### src/rtl/mvu_weight_loader.sv
// Runtime weight loader: scatters a valid/ready stream of SIMD*TW-bit words into PE weight memories, PE index innermost.
// Optional XOR checksum of the accepted words is enabled with `define WLOAD_CHECKSUM_EN.
module mvu_weight_loader #(
    parameter int PE           = 2,
    parameter int SIMD         = 2,
    parameter int TW           = 1,
    parameter int WMEM_DEPTH   = 4,
    parameter int WMEM_ADDR_BW = (WMEM_DEPTH > 1) ? $clog2(WMEM_DEPTH) : 1,
    parameter int PE_BW        = (PE > 1) ? $clog2(PE) : 1
) (
    input  logic                    clock,
    input  logic                    reset,
    input  logic                    start,
    output logic                    busy,
    output logic                    done,
    input  logic [SIMD*TW-1:0]      s_tdata,
    input  logic                    s_tvalid,
    output logic                    s_tready,
    output logic [PE-1:0]           wmem_we,
    output logic [WMEM_ADDR_BW-1:0] wmem_waddr,
`ifdef WLOAD_CHECKSUM_EN
    output logic [SIMD*TW-1:0]      checksum,
`endif
    output logic [SIMD*TW-1:0]      wmem_wdata
);

    localparam logic [1:0] IDLE = 2'd0;
    localparam logic [1:0] LOAD = 2'd1;
    localparam logic [1:0] DONE = 2'd2;

    localparam logic [PE_BW-1:0]        PE_LAST   = PE_BW'(PE - 1);
    localparam logic [WMEM_ADDR_BW-1:0] ADDR_LAST = WMEM_ADDR_BW'(WMEM_DEPTH - 1);

    logic [1:0]              state;
    logic [PE_BW-1:0]        pe_cnt;
    logic [WMEM_ADDR_BW-1:0] addr_cnt;
    logic                    accept;
    logic                    last_beat;
    logic [PE-1:0]           we_next;

    assign s_tready  = (state == LOAD);
    assign busy      = (state != IDLE);
    assign done      = (state == DONE);
    assign accept    = s_tready && s_tvalid;
    assign last_beat = accept && (pe_cnt == PE_LAST) && (addr_cnt == ADDR_LAST);

    // One-hot decode of the PE counter; at most one bit can ever match.
    for (genvar p = 0; p < PE; p++) begin : g_we
        assign we_next[p] = accept && (pe_cnt == PE_BW'(p));
    end

    always_ff @(posedge clock or posedge reset) begin
        if (reset) begin
            state <= IDLE;
        end else begin
            case (state)
                IDLE:    if (start) state <= LOAD;
                LOAD:    if (last_beat) state <= DONE;
                DONE:    state <= IDLE;
                default: state <= IDLE;
            endcase
        end
    end

    always_ff @(posedge clock or posedge reset) begin
        if (reset) begin
            pe_cnt   <= '0;
            addr_cnt <= '0;
        end else if (state == IDLE && start) begin
            pe_cnt   <= '0;
            addr_cnt <= '0;
        end else if (accept) begin
            if (pe_cnt == PE_LAST) begin
                pe_cnt   <= '0;
                addr_cnt <= (addr_cnt == ADDR_LAST) ? '0 : addr_cnt + 1'b1;
            end else begin
                pe_cnt <= pe_cnt + 1'b1;
            end
        end
    end

    // Write port is registered: each strobe trails its acceptance by one cycle.
    always_ff @(posedge clock or posedge reset) begin
        if (reset) begin
            wmem_we    <= '0;
            wmem_waddr <= '0;
            wmem_wdata <= '0;
        end else begin
            wmem_we <= we_next;
            if (accept) begin
                wmem_waddr <= addr_cnt;
                wmem_wdata <= s_tdata;
            end
        end
    end

`ifdef WLOAD_CHECKSUM_EN
    always_ff @(posedge clock or posedge reset) begin
        if (reset)
            checksum <= '0;
        else if (state == IDLE && start)
            checksum <= '0;
        else if (accept)
            checksum <= checksum ^ s_tdata;
    end
`endif

endmodule

### config.mk
export PLATFORM = ihp-sg13g2
export DESIGN_NAME = mvu_weight_loader
export DESIGN_NICKNAME = d
export VERILOG_FILES = /design/src/rtl/mvu_weight_loader.sv
export SDC_FILE = /design/constraint.sdc
export NUM_CORES = 1
export LEC_CHECK = 0
export BUFFER_PORTS_ARGS = -buffer_cell sg13g2_buf_4
export CORE_AREA = 30 30 93 96
export DETAILED_ROUTE_END_ITERATION = 10
export DIE_AREA = 0 0 123 126
export PLACE_DENSITY = 0.4
export SYNTH_ARGS = -nofsm -noshare
export SYNTH_HDL_FRONTEND = slang
export SYNTH_SLANG_ARGS = --single-unit
### constraint.sdc
create_clock -name clock -period 1.03 [get_ports clock]
set_clock_uncertainty 0.15 [all_clocks]
set_input_delay 0.0515 -clock clock [delete_from_list [all_inputs] [get_ports clock]]
set_output_delay 0.0515 -clock clock [all_outputs]
set_load 0.02 [all_outputs]
==> results.cfg, run 1 <==
[run_status]
status = finished, final reports clean

[global_route]
antenna_found_initial = 0
grt_first_pass_wirelength_um = 2610
busiest_layer = Metal2
grtUsageTotal_pct = 1.63
grt.metal2_usage_pct = 3.26
use_metal3_pct = 3.24
grt.overflow.total = 0
use_metal4_pct = 0
grt_pass1_vias = 406
grt_max_degree = 9

[detailed_routing]
drt_iter0_drc = 5
wl_metal4_um = 21
detail-route-antenna-nets = 0
num_vias = 362
wl_metal2_um = 778
drc = 0
metal3_length_um = 883
first_pass_iters = 5
vias_per_cell = 5.32
wl_um = 1680
routedWlPerCell_um = 24.7

[floorplanning]
start_util_pct = 20.8
ios = 15
tap_cells = 0
die_area_um2 = 15500
core.rowCount = 17
dieWidth_um = 123
die_y_um = 126
coreArea_um2 = 4010

[clocking]
cts_tree = built
cts_buffers = 3
clk_pin_slew_worst_paths_ns = 0.07
cts.repair.resized = 0
clockBufferDepth = 2
cts-htree-levels = 1
clk_latency_ns = 0.17
cts_root_buf = buf_2
clock_sinks = 11

[synth]
synthMuxAreaShare_pct = 8.71
synth.distinct_cells = 18
synth_compound_area_share_pct = 5.66
synth_area_um2 = 833
synth_fp_nets = 45
ys_warn_count = 1
postSynthCellCount = 39
yosys.area_share.simple_pct = 14.8
ys_ff_latch = 11
synth_comb_area_leader = simple AND/OR/NAND/NOR gates
synth_ff_type = dfrbpq_1
synth-xor-area-share_pct = 1.74
synth_seq_area_share_pct = 64.7
syn_area_per_cell_um2 = 21.4

[critical_path]
r2r_cells = 4
cp-endpoint = wmem_wdata[0]
cp_slowest_cell = dlygate4sd3_1
r2r_end = wmem_wdata[0]
crit_path_start_kind = input port
cp-startpoint = s_tvalid
crit_buf_inv = 4
crit_required_ns = 0.93
worstSetupPathType = input port to register
r2r_slack_ns = 0.07
worst_path_most_repeated_cell = buf_4
cp.depth = 6
reg2reg_from = state[0]
arrival_ns = 0.92
critPathMaxStageDelay_ns = 0.35
cp_top_family = buffers and inverters
cp_max_fo = 6
path_cells = dlygate4sd3_1 > buf_4 > nand3b_1 > buf_4 > buf_2 > mux2_1
end_kind = register

[pwr]
p_leak_nw = 182
finalPower_mw = 1.57
ir_drop_mv = 3.20
powerDensity_nw_per_um2 = 1310

[sta]
setup_viol = 0
drv_fanout = 0
fmax_mhz = 979
report.final.hold_viol_count = 0
rsz0062_at_grt = yes
slew_headroom_pct = 95.3
finalCritPeriodShare_pct = 99.2
layout_min_cycle_time_ns = 1.02
worst_pin_slew_ns = 0.118
maxSlewViolCount = 0

[cells_and_area]
utilization_pct = 29.9
drive_gt1_share_pct = 32.4
fin_cells = 68
area_delta_synth_final_pct = 43.8
num_antenna_cells = 0
nets = 75

[min_path]
hp-class = register to register

[place]
post-dp-hpwl_um = 1340
port_buffers = 14
gp_congestion = 0.500
place_inst = 58

[run]
max_cap_viol_count = 0
==> layout make-up <==
type	instances	area (um^2)
clock inverter	1	5.44
multi-input combinational	23	258
sequential	11	539
inverter	4	21.8
clock buffer	3	27.2
timing repair buffer	26	347
fill	279	2810
==> how the worst min path moves through the flow <==
stage	start	endpoint	slack, ns	cells after the start
global placement	start	addr_cnt[0]	0.08	2
finish	addr_cnt[1]	state[1]	0.15	2
floorplan	start	pe_cnt	-0.03	1
global route	addr_cnt[1]	state[1]	0.17	2
CTS	addr_cnt[1]	state[1]	0.15	2
detailed placement	start	addr_cnt[0]	0.07	2
==> cells in the final DEF, fill, tap and decap left out, types with 2 or more instances in the layout <==
cell type	count
nor2_1	4
o21ai_1	2
dfrbpq_1	11
mux2_1	4
a21oi_1	2
buf_4	15
dlygate4sd3_1	5
buf_2	5
buf_1	4
inv_1	5
==> state kept, by name, summed over array words and instances (netlist names) <==
register    count
addr_cnt        2
state           2
wmem_we         2
pe_cnt          1
wmem_wdata      2
wmem_waddr      2
==> worst min-delay path: cells and delay by family (launching register included) <==
kind	cells	cell delay (ns)
flops	1	0.20
simple gates	2	0.08
==> Yosys cell counts (2+ instances only) <==
master    number  share of area, %
dfrbpq_1      11                65
inv_1          4               2.6
a21oi_1        2               2.2
mux2_1         4               8.7
nor2_1         4               3.5
o21ai_1        2               2.2
==> per-stage QoR <==
stage / worst slack, ns / hold slack [ns] / cell area, um^2 / setup TNS [ns]
finish: 0.00807 / 0.148 / 1200 / 0
detailed placement: 0.0363 / 0.0742 / 1070 / 0
CTS: 0.0378 / 0.152 / 1200 / 0
floorplan: 0.108 / -0.0273 / 833 / 0
global route: -0.00529 / 0.167 / 1200 / -0.00876
global placement: 0.0731 / 0.0778 / 1070 / 0
==> metal layers <==
| layer | part of all wire, % | vias to the layer above |
|---|---|---|
| Metal1 | - | 196 |
| Metal2 | 46 | 158 |
| Metal3 | 52 | 8 |
| Metal4 | 1.2 | 0 |
| Metal5 | 0 | - |
==> report_power, final <==
| part | internal, mW | total (mW) | switching (mW) |
|---|---|---|---|
| registers | 0.811 | 0.885 | 0.0737 |
| logic | 0.286 | 0.526 | 0.240 |
| clock network | 0.0613 | 0.156 | 0.0950 |
| total | 1.16 | 1.57 | 0.409 |
==> cells by family after synthesis <==
family	Yosys count
xor+xnor	1
mux	4
buf+inv	5
simple gates	13
flops	11
compound gates	5
==> timing repair <==
action	4_1_cts	5_1_grt
pin swaps	1	0
setup endpoints to repair	1	4
hold buffers	5	0
setup buffers	1	0
endpoints found under the hold margin	9	0
Note: power is estimated with default switching activity, not from simulation.
==> run 2, diff against run 1 <==
--- a/config.mk
+++ b/config.mk
@@ -7,9 +7,10 @@
 export LEC_CHECK = 0
 export BUFFER_PORTS_ARGS = -buffer_cell sg13g2_buf_4
 export CORE_AREA = 30 30 93 96
+export CTS_CLUSTER_DIAMETER = 40
 export DETAILED_ROUTE_END_ITERATION = 10
 export DIE_AREA = 0 0 123 126
-export PLACE_DENSITY = 0.4
+export PLACE_DENSITY = 0.41
 export SYNTH_ARGS = -nofsm -noshare
 export SYNTH_HDL_FRONTEND = slang
 export SYNTH_SLANG_ARGS = --single-unit
==> constraint.sdc (replaced) <==
create_clock -name clock -period 0.9 [get_ports clock]
set_clock_uncertainty 0.15 [all_clocks]
set_input_delay 0.045 -clock clock [delete_from_list [all_inputs] [get_ports clock]]
set_output_delay 0.045 -clock clock [all_outputs]
set_load 0.02 [all_outputs]
==> results.cfg, run 2 (same netlist as run 1, synthesis figures left out) <==
[clocking]
cts_buffers = 3
clock_sinks = 11
cts_tree = built
cts_root_buf = buf_2
clk_latency_ns = 0.17
clk_pin_slew_worst_paths_ns = 0.07
clockBufferDepth = 2
cts-htree-levels = 1

[global_route]
grt_pass1_vias = 398
grt_first_pass_wirelength_um = 2610
grtUsageTotal_pct = 1.62
grt.overflow.total = 0
grt_max_degree = 9
antenna_found_initial = 0

[place]
gp_congestion = 0.490
place_area_um2 = 1110
post-dp-hpwl_um = 1380
port_buffers = 14
place_inst = 60

[cells_and_area]
regArea_um2 = 541
num_antenna_cells = 0
area_delta_synth_final_pct = 57.5
final_common_cell = buf_4
fin_area_um2 = 1310
multiInputGateArea_um2 = 265
drive_gt1_share_pct = 40.5
fin_cells = 74
fill_cells = 271
nets = 81
final_cell_mix = buf_4 (13), dfrbpq_1 (10), buf_1 (7)

[detailed_routing]
drc = 0
drt_iter0_drc = 10
routedWlPerCell_um = 22.9
num_vias = 370
wl_um = 1700
vias_per_cell = 5.00
detail-route-antenna-nets = 0
first_pass_iters = 4

[sta]
drv_fanout = 0
fmax_mhz = 1100
maxSlewViolCount = 0
fin_hold_ws_ns = -0.00808
rsz0062_at_grt = yes
worst_pin_slew_ns = 0.175
slew_headroom_pct = 93.0
layout_min_cycle_time_ns = 0.910
setup_viol = 2
report.final.hold_viol_count = 1
setup_ws_ns = -0.0101
finalCritPeriodShare_pct = 101

[critical_path]
r2r_cells = 4
arrival_ns = 0.72
path_cells = buf_8 > nor2_2 > buf_2 > inv_2 > buf_8
cp_slowest_cell = dfrbpq_2
crit_path_start_kind = register
crit_buf_inv = 4
reg2reg_from = state[0]
worstSetupPathType = register to output pin
cp_max_fo = 3
cp_top_family = buffers and inverters
crit_required_ns = 0.70
end_kind = output pin
r2r_slack_ns = -0.01
worst_path_most_repeated_cell = buf_8
r2r_end = pe_cnt
critPathMaxStageDelay_ns = 0.21

[run]
max_cap_viol_count = 0

[run_status]
status = complete, but fails checks
violations = hold timing, setup timing

[floorplanning]
dieWidth_um = 123
core.rowCount = 17
die_area_um2 = 15500
tap_cells = 0
ios = 15
coreArea_um2 = 4010
die_y_um = 126
start_util_pct = 20.8

[pwr]
finalPower_mw = 1.96
p_leak_nw = 177
powerDensity_nw_per_um2 = 1490
ir_drop_mv = 6.19

[min_path]
hold_end = state[1]
holdCritStartpoint = s_tvalid
hp-class = input port to register
hold_path_depth = 4
run 2: cell types whose count changed in the layout (fill, tap and decap cells not counted), moves of 2 or more:
cell | previous run | this run
buf_8 | 0 | 5
nor2_2 | 1 | 3
nor2_1 | 4 | 2
buf_4 | 15 | 13
buf_1 | 4 | 7
run 2: how the worst max path moves through the flow:
| stage | end | cells after the start | start | slack (ns) |
|---|---|---|---|---|
| global route | busy | 5 | state[0] | -0.08 |
| detailed placement | pe_cnt | 4 | state[0] | 0.03 |
| floorplan | addr_cnt[1] | 3 | state[0] | 0.008 |
| CTS | busy | 5 | state[1] | -0.03 |
| global placement | addr_cnt[1] | 4 | state[1] | 0.02 |
| finish | busy | 5 | state[0] | -0.01 |
run 2: report_power, final:
group / internal, mW / switching [mW] / total, mW
clock: 0.0700 / 0.101 / 0.171
combinational: 0.459 / 0.315 / 0.774
sequential: 0.933 / 0.0776 / 1.01
total: 1.46 / 0.493 / 1.96
run 2: repair_timing:
item	4_1_cts	5_1_grt
pin swaps	2	2
hold endpoints to repair	7	1
resized for setup	5	6
setup endpoints to repair	2	11
setup buffers	4	3
hold buffers	3	1
run 2: layout make-up:
type | instances | share of cell area [%]
Clock buffer | 3 | 2.07
Clock inverter | 1 | 0.415
Inverter | 4 | 1.80
Multi-Input combinational cell | 23 | 20.2
Sequential cell | 11 | 41.2
Timing Repair Buffer | 32 | 34.3
run 2: layer usage:
metal   up-vias  wire (um)  track usage [%]
Metal1      210          -                -
Metal2      160        717             2.96
Metal3        0        978             3.44
Metal4        0          0                0
Metal5        -          0                0
run 2: stage by stage:
step | setup slack (ns) | setup TNS, ns | util [%]
after floorplan | 0.00820 | 0 | -
after global placement | 0.0192 | 0 | 27.6
after detailed placement | 0.0274 | 0 | 27.6
after CTS | -0.0307 | -0.0449 | 30.8
after global routing | -0.0783 | -0.338 | 32.7
final | -0.0101 | -0.0153 | 32.7
run 2: worst reg2reg max path: stages, from the launching register on:
cell	delay, ns
dfrbpq_2	0.22
nand3b_1	0.12
buf_4	0.13
xnor2_1	0.10
a21oi_1	0.07
